### src/rtl/network_interface.sv
// Network interface between a local client and a router port: a packetising
// transmit FSM and a first-word-fall-through receive FIFO with sticky overflow.
module network_interface #(
  parameter int NODE_ID  = 7,
  parameter int RX_DEPTH = 4
) (
  input  logic        clk,
  input  logic        rst,
  input  logic        tx_valid_i,
  input  logic [3:0]  tx_dest_i,
  input  logic [3:0]  tx_len_i,
  output logic        tx_ready_o,
  input  logic        tx_payload_valid_i,
  input  logic [14:0] tx_payload_i,
  output logic        tx_payload_ready_o,
  input  logic        local_full_i,
  output logic [16:0] local_data_o,
  input  logic [16:0] local_data_i,
  output logic        rx_valid_o,
  output logic [15:0] rx_flit_o,
  input  logic        rx_ready_i,
  output logic        rx_overflow_o
);

  localparam int AW = $clog2(RX_DEPTH);
  localparam logic [3:0]    SRC_ID   = 4'(NODE_ID);
  localparam logic [AW-1:0] PTR_ONE  = AW'(1);
  localparam logic [AW:0]   CNT_ONE  = (AW+1)'(1);
  localparam logic [AW:0]   CNT_FULL = (AW+1)'(RX_DEPTH);

  typedef enum logic [1:0] {
    IDLE = 2'd0,
    HEAD = 2'd1,
    BODY = 2'd2
  } tx_state_t;

  tx_state_t   state_r;
  logic [3:0]  dest_r;
  logic [3:0]  len_r;
  logic [3:0]  remain_r;
  logic [16:0] local_data_s;
  logic        tx_payload_ready_s;
  logic        head_go_s;
  logic        body_go_s;

  // Flit issue: the router sees the flit in the same cycle it has credit.
  always_comb begin
    local_data_s       = 17'd0;
    tx_payload_ready_s = 1'b0;
    head_go_s          = 1'b0;
    body_go_s          = 1'b0;
    case (state_r)
      HEAD: begin
        if (!local_full_i) begin
          local_data_s = {1'b1, 1'b1, dest_r, SRC_ID, len_r, 3'b000};
          head_go_s    = 1'b1;
        end else begin
          local_data_s = 17'd0;
        end
      end
      BODY: begin
        if (tx_payload_valid_i && !local_full_i) begin
          local_data_s       = {1'b1, 1'b0, tx_payload_i};
          tx_payload_ready_s = 1'b1;
          body_go_s          = 1'b1;
        end else begin
          local_data_s       = 17'd0;
          tx_payload_ready_s = 1'b0;
        end
      end
      default: begin
        local_data_s       = 17'd0;
        tx_payload_ready_s = 1'b0;
      end
    endcase
  end

  assign local_data_o       = local_data_s;
  assign tx_payload_ready_o = tx_payload_ready_s;
  assign tx_ready_o         = (state_r == IDLE);

  // TX packet sequencing: request latch, header, then len body flits.
  always_ff @(posedge clk or negedge rst) begin
    if (!rst) begin
      state_r  <= IDLE;
      dest_r   <= 4'd0;
      len_r    <= 4'd0;
      remain_r <= 4'd0;
    end else begin
      case (state_r)
        IDLE: begin
          if (tx_valid_i) begin
            dest_r   <= tx_dest_i;
            len_r    <= tx_len_i;
            remain_r <= tx_len_i;
            state_r  <= HEAD;
          end
        end
        HEAD: begin
          if (head_go_s) begin
            state_r <= (len_r == 4'd0) ? IDLE : BODY;
          end
        end
        BODY: begin
          if (body_go_s) begin
            remain_r <= remain_r - 4'd1;
            if (remain_r == 4'd1) begin
              state_r <= IDLE;
            end
          end
        end
        default: state_r <= IDLE;
      endcase
    end
  end

  logic [15:0]   rx_mem_r [RX_DEPTH];
  logic [AW-1:0] wr_ptr_r;
  logic [AW-1:0] rd_ptr_r;
  logic [AW:0]   count_r;
  logic          overflow_r;
  logic          push_s;
  logic          pop_s;
  logic          full_s;
  logic          wr_en_s;

  assign push_s  = local_data_i[16];
  assign rx_valid_o = (count_r != {(AW+1){1'b0}});
  assign pop_s   = rx_valid_o && rx_ready_i;
  assign full_s  = (count_r == CNT_FULL);
  // A full FIFO still accepts a push when the head leaves in the same cycle.
  assign wr_en_s = push_s && (!full_s || pop_s);

  // RX pointers, occupancy and sticky overflow.
  always_ff @(posedge clk or negedge rst) begin
    if (!rst) begin
      wr_ptr_r   <= {AW{1'b0}};
      rd_ptr_r   <= {AW{1'b0}};
      count_r    <= {(AW+1){1'b0}};
      overflow_r <= 1'b0;
    end else begin
      if (wr_en_s) begin
        wr_ptr_r <= wr_ptr_r + PTR_ONE;
      end
      if (pop_s) begin
        rd_ptr_r <= rd_ptr_r + PTR_ONE;
      end
      case ({wr_en_s, pop_s})
        2'b10:   count_r <= count_r + CNT_ONE;
        2'b01:   count_r <= count_r - CNT_ONE;
        default: count_r <= count_r;
      endcase
      if (push_s && full_s && !pop_s) begin
        overflow_r <= 1'b1;
      end
    end
  end

  // Storage needs no reset: the head is masked whenever occupancy is zero.
  always_ff @(posedge clk) begin
    if (wr_en_s) begin
      rx_mem_r[wr_ptr_r] <= local_data_i[15:0];
    end
  end

  assign rx_flit_o     = rx_valid_o ? rx_mem_r[rd_ptr_r] : 16'd0;
  assign rx_overflow_o = overflow_r;

endmodule
### config.mk
export PLATFORM = ihp-sg13g2
export DESIGN_NAME = network_interface
export DESIGN_NICKNAME = d
export VERILOG_FILES = /design/src/rtl/network_interface.sv
export SDC_FILE = /design/constraint.sdc
export NUM_CORES = 1
export LEC_CHECK = 0
export BUFFER_PORTS_ARGS = -buffer_cell sg13g2_buf_2
export CAP_MARGIN = 10
export CORE_ASPECT_RATIO = 2
export CORE_MARGIN = 25
export CORE_UTILIZATION = 56
export CTS_CLUSTER_SIZE = 5
export DETAILED_ROUTE_END_ITERATION = 8
export PLACE_DENSITY = 0.88
export SLEW_MARGIN = 40
export SYNTH_ARGS = -nofsm -noshare
export SYNTH_HDL_FRONTEND = slang
export SYNTH_SLANG_ARGS = --single-unit
### constraint.sdc
create_clock -name clk -period 1.8 [get_ports clk]
set_clock_uncertainty 0.2 [all_clocks]
set_input_delay 0 -clock clk [delete_from_list [all_inputs] [get_ports clk]]
set_output_delay 0 -clock clk [all_outputs]
set_load 0.02 [all_outputs]
==> out/metrics.yaml, run 1 <==
outcome:
  outcome: "finished with violations"
  violations: "max-fanout violations"
finish:
  num_antenna_cells: 0
  fillers: 451
  layout-drive-gt1-share_pct: 21.68
  area_growth_pct: 35.53
  finalNetCount: 573
  regArea_um2: 4213
  design_area_um2: 10180
  multi_input_area_um2: 2987
grt:
  antenna_found_initial: 0
  globalRoutemetal2Util_pct: 23.73
  grt_pass1_vias: 3316
  overflow: 0
  track_usage_pct: 8.251
  use_metal3_pct: 10.71
  gr-max-usage-layer: "Metal2"
  grt_util_metal4_pct: 0.1969
  grt_pass1_wl_mm: 24.93
  grt_max_degree: 17
pwr:
  ir_drop_mv: 11.04
  power.density_nw_per_um2: 906.1
  p_leak_nw: 266.6
routing:
  drc_errors: 0
  routed_wl_mm: 16.76
  antenna_left: 0
  routed_via_density: 6.045
  first_pass_iters: 4
  routedWlPerCell_um: 31.33
  drt_iter0_markers: 259
  vias: 3234
job:
  cap_violations: 0
timing:
  setup_viol: 0
  maxSlewViolCount: 0
  setup_tns_ns: 0
  relSlewSlack_pct: 85.16
  period_share_pct: 95.72
  max_freq_ghz: 0.5804
  hold_violations: 0
  drv_fanout: 1
  layout_min_cycle_time_ns: 1.723
  tightest_slew_ns: 0.3722
clock_tree:
  clock-sinks: 86
  post-cts-setup-buffers: 0
  clkTransAtPathRegs_ns: 0.03
  cts_root_buffer: "buf_8"
  cts_tree: "done"
  h-tree-depth: 4
  cts_buffers: 17
  clockBufferDepth: 2
  clock_latency_ns: 0.30
synth:
  syn_area_um2: 7508
  synth_xor_area_share_pct: 0.5800
  syn_inst: 315
  ys_seq_area_share_pct: 56.12
  synth-simple-area-share_pct: 9.039
  synthMuxAreaShare_pct: 25.71
  synth_comb_area_leader: "multiplexers"
  yosysWarnings: 1
  synth_seq_cells: 86
  synth_cell_types: 29
  synth_compound_area_share_pct: 4.297
  syn_avg_cell_area_um2: 23.83
critical_path:
  worstSetupPathType: "reg -> reg"
  crit_path_end_kind: "register"
  worstPathArrival_ns: 1.70
  worstPathCellList: "nor2_1 -> nand2_1 -> mux2_1 -> dlygate4sd3_1"
  cp_max_fo: 8
  cp_num_buf_inv: 1
  crit_path_start_kind: "register"
  critPathSlowestCell: "dlygate4sd3_1"
  required_ns: 1.78
  slowest_delay_ns: 0.40
  path_delay_family: "simple AND/OR/NAND/NOR gates"
hold_path:
  hold_path_class: "in -> out"
placement:
  portBuffers: 82
  placed_area_um2: 8675
  place_congestion: 0.6020
  place_hpwl_mm: 11.49
floorplanning:
  die_w_um: 131.9
  dieArea_um2: 28190
  num_io_pins: 83
  num_rows: 42
  num_tap_cells: 0
  die_y_um: 213.8
  fp.coreArea_um2: 12880
  start_util_pct: 58.30
worst reg2reg max path: stages, from the launching register on:
cell           delay, ns
dfrbpq_1            0.23
nor2_1              0.21
nand2_1             0.35
mux2_1              0.22
dlygate4sd3_1       0.40
cell type report:
| type | count | share of cell area (%) |
|---|---|---|
| Clock buffer | 17 | 7.364 |
| Tie cell | 64 | 4.565 |
| Clock inverter | 10 | 0.5349 |
| Sequential cell | 86 | 41.40 |
| Inverter | 13 | 0.6954 |
| Multi-Input combinational cell | 197 | 29.35 |
| Timing Repair Buffer | 148 | 16.08 |
Yosys cell counts:
library cell  count  area share (%)
dfrbpq_1         86              56
mux2_1           64              15
and2_1           21             2.5
mux4_1           16             8.1
inv_1            13            0.94
nand2_1          12             1.2
a22oi_1          10             1.4
nor2_1           10            0.97
nand2b_1          9             1.1
buf_1             8            0.77
mux2_2            8             2.1
o21ai_1           8            0.97
a21oi_1           7            0.85
buf_8             6             1.9
a21o_1            5            0.85
nand3_1           5            0.60
nor2b_1           5            0.60
nor3_1            4            0.48
buf_2             3            0.36
nor3_2            3            0.65
xnor2_1           3            0.58
or2_1             2            0.24
a221oi_1          1            0.19
and4_1            1            0.19
buf_4             1            0.19
nand3b_1          1            0.17
nor4_1            1            0.15
or4_1             1            0.19
tiehi             1           0.097
kinds of logic after synthesis:
| kind of cell | Yosys count |
|---|---|
| DFF | 86 |
| xor gates and xnor gates | 3 |
| and+or+nand+nor | 75 |
| other | 1 |
| muxes | 88 |
| buffers and inverters | 31 |
| AOI/OAI and AO/OA | 31 |
where the power goes:
part	total (mW)	internal (mW)	switching (mW)
Sequential	4.34	3.90	0.438
Combinational	2.94	1.70	1.25
Clock	1.94	1.35	0.594
worst paths after layout:
kind / from / end / slack [ns] / cells past startpoint
worst max-delay path: state_r[1] / len_r[1] / 0.08 / 4
worst min-delay path: tx_payload_i[1] / local_data_o[1] / 0.02 / 3
worst max register to register: state_r[1] / len_r[1] / 0.08 / 4
worst min register to register: rx_overflow_o / rx_overflow_o / 0.09 / 1
max in group asynchronous: rst / state_r[1] / 0.96 / 3
min in group asynchronous: rst / dest_r[1] / 0.12 / 2
placed cells by master (no fill, tap or decap), drive strengths merged, types with 7 or more instances in the layout:
cell type,count
dfrbpq,86
tiehi,64
nor2,10
nand2b,9
a22oi,10
mux4,16
a21oi,7
and2,21
o21ai,8
inv,23
dlygate4sd3,42
mux2,72
nor3,7
nand2,12
buf,123
sequential cells by signal, summed over array words and instances (netlist names):
name and cells:
dest_r 4, remain_r 4, rx_overflow_o 1, rx_mem_r 64, wr_ptr_r 2, rd_ptr_r 2, len_r 4, count_r 3
state_r 2
routing by layer:
layer   routed length (µm)  part of all wire [%]
Metal5                   6                 0.036
Metal4                1126                   6.7
Metal3                6251                    37
Metal2                9377                    56
what timing repair did:
item | in CTS | in global routing
gates resized for setup | 0 | 2
endpoints found under the hold margin | 92 | 0
hold buffers | 42 | 0
setup endpoints to repair | 0 | 7
stage by stage:
| step | hold WS (ns) | setup WS [ns] | utilization (%) | std cells | total power [mW] |
|---|---|---|---|---|---|
| final | 0.01673 | 0.07697 | 79.01 | 535 | 9.220 |
| after global routing | 0.02737 | -0.003001 | 79.01 | 535 | 9.590 |
| after CTS | 0.01401 | 0.1232 | 78.92 | 535 | 9.215 |
| after detailed placement | -0.002618 | 0.2023 | 67.36 | 466 | 7.036 |
| after global placement | -0.01103 | 0.2514 | 67.36 | 466 | 6.919 |
| after floorplan | -0.1045 | 0.4340 | - | 378 | 6.228 |
(Power assumes the default switching activity.)
==> inputs of run 2 (changes only) <==
--- a/config.mk
+++ b/config.mk
@@ -11,6 +11,7 @@
 export CORE_MARGIN = 25
-export CORE_UTILIZATION = 56
+export CORE_UTILIZATION = 57
+export CTS_BUF_LIST = sg13g2_buf_4
 export CTS_CLUSTER_SIZE = 5
 export DETAILED_ROUTE_END_ITERATION = 8
-export PLACE_DENSITY = 0.88
+export PLACE_DENSITY = 0.9
 export SLEW_MARGIN = 40
@@ -19 +20,2 @@
 export SYNTH_SLANG_ARGS = --single-unit
+export TNS_END_PERCENT = 30
--- a/constraint.sdc
+++ b/constraint.sdc
@@ -4,2 +4,2 @@
 set_output_delay 0 -clock clk [all_outputs]
-set_load 0.02 [all_outputs]
+set_load 0.1 [all_outputs]
==> run 2 against run 1 <==
Net effect:
- the flow still finishes with violations (max-fanout violations)
- global-route usage is 0.67 points lower
- clock power is 59% lower
- critical path depth grew 2
- register-to-register slack better by 0.09 ns
- die area down 1.2%
- first-iteration DRC count shrank 27%
- cell count is 0.19% lower
- clock-buffer cell count did not move
- worst setup slack better by 0.022 ns
- flip-flop and latch count stayed put
- power about the same
- sequential share of layout area is 2.3 points higher
- critical endpoint is now local_data_o[12]
- largest power group unchanged
==> out/metrics.yaml, run 2 (synthesis results as in run 1) <==
timing:
  fin_ws_ns: 0.09860
  holdWs_ns: 0.08322
  max_freq_ghz: 0.5878
  setup_tns_ns: 0
  tightest_slew_ns: 0.3622
  drv_fanout: 1
  rsz0062_at_grt: "false"
  maxSlewViolCount: 0
  layout_min_cycle_time_ns: 1.701
  relSlewSlack_pct: 85.55
  setup_viol: 0
  hold_violations: 0
  period_share_pct: 94.52
floorplanning:
  num_rows: 42
  num_tap_cells: 0
  num_io_pins: 83
  start_util_pct: 58.65
  fp.coreArea_um2: 12800
  die_w_um: 131.2
  dieArea_um2: 27840
  die_y_um: 212.3
clock_tree:
  cts_root_buffer: "buf_4"
  cts_tree: "done"
  cts_buffers: 17
  clock-sinks: 86
  clockBufferDepth: 2
  clock_latency_ns: 0.29
  clkTransAtPathRegs_ns: 0.05
  post-cts-setup-buffers: 0
  h-tree-depth: 4
critical_path:
  required_ns: 1.60
  crit_path_end_kind: "output pin"
  worstPathArrival_ns: 1.50
  crit_path_start_kind: "register"
  cp_max_fo: 8
  worstSetupPathType: "reg -> out"
grt:
  grt_pass1_vias: 3221
  gr-max-usage-layer: "Metal2"
  track_usage_pct: 7.581
  antenna_found_initial: 0
  grt_pass1_wl_mm: 22.90
  globalRoutemetal2Util_pct: 20.84
  overflow: 0
  use_metal3_pct: 10.54
  grt_max_degree: 17
  grt_util_metal4_pct: 0.2143
pwr:
  power_mw: 9.227
  p_leak_nw: 276.4
  ir_drop_mv: 7.439
  power.density_nw_per_um2: 956.2
finish:
  layout_common_cells: "86 x dfrbpq_1, 82 x buf_2, 64 x mux2_1, 64 x tiehi, 42 x dlygate4sd3_1"
  finalNonFillerCells: 534
  layout-drive-gt1-share_pct: 21.54
  largest_register_ffs: 64
  num_antenna_cells: 0
  finalNetCount: 572
  design_area_um2: 9649
  final_common_cell: "dfrbpq_1"
  area_growth_pct: 28.52
  post-route-util_pct: 75.37
  max_flop_register: "rx_mem_r"
routing:
  vias: 3102
  first_pass_iters: 4
  drc_errors: 0
  routed_wl_mm: 15.29
  routed_via_density: 5.809
  drt_iter0_markers: 189
  antenna_left: 0
  routedWlPerCell_um: 28.64
placement:
  dp_cells: 465
  post-place-ws_ns: 0.2242
  placed_area_um2: 8642
  portBuffers: 82
  place_congestion: 0.6071
  place_hpwl_mm: 11.25
hold_path:
  hold_path_class: "reg -> reg"
outcome:
  outcome: "finished with violations"
  violations: "max-fanout violations"
job:
  cap_violations: 0
[run 2: cell count changes in the layout (fill, tap and decap cells not counted), sizes merged]
cell / change
buf: -1
[run 2: per-layer routing]
| layer | wire length [µm] | share of wire, % |
|---|---|---|
| Metal3 | 6094 | 40 |
| Metal5 | 17 | 0.11 |
| Metal2 | 8625 | 56 |
| Metal4 | 557 | 3.6 |
[run 2: final cells by class]
type | instances | area, µm²
Sequential cell | 86 | 4213
Fill cell | 488 | 3153
Multi-Input combinational cell | 197 | 2988
Timing Repair Buffer | 147 | 1611
Tie cell | 64 | 464.5
Clock buffer | 17 | 246.8
Inverter | 13 | 70.76
Clock inverter | 10 | 54.43
[run 2: path summary, 6_finish.rpt]
kind | end | slack (ns) | from | depth (start not counted)
worst max-delay path | local_data_o[12] | 0.1 | state_r[1] | 6
worst min-delay path | rx_overflow_o | 0.08 | rx_overflow_o | 1
worst max register to register | remain_r[0] | 0.17 | state_r[1] | 5
worst min register to register | rx_overflow_o | 0.08 | rx_overflow_o | 1
max in group asynchronous | wr_ptr_r[0] | 0.96 | rst | 3
min in group asynchronous | rx_overflow_o | 0.12 | rst | 2
[run 2: timing repair]
item	4_1_cts	5_1_grt
endpoints found under the hold margin	92	0
gates resized for setup	0	4
setup endpoints to repair	0	8
hold buffers	42	0
[run 2: power by group]
part | internal, mW | switching [mW]
Clock | 0.361 | 0.427
Combinational | 1.69 | 2.47
Sequential | 3.88 | 0.392
[run 2: critical path: stages, from the launching register on]
cell and delay (ns):
dfrbpq_1 0.24, nor2b_1 0.22, and2_2 0.21, buf_1 0.17
a22oi_1 0.11, inv_1 0.05, buf_2 0.22
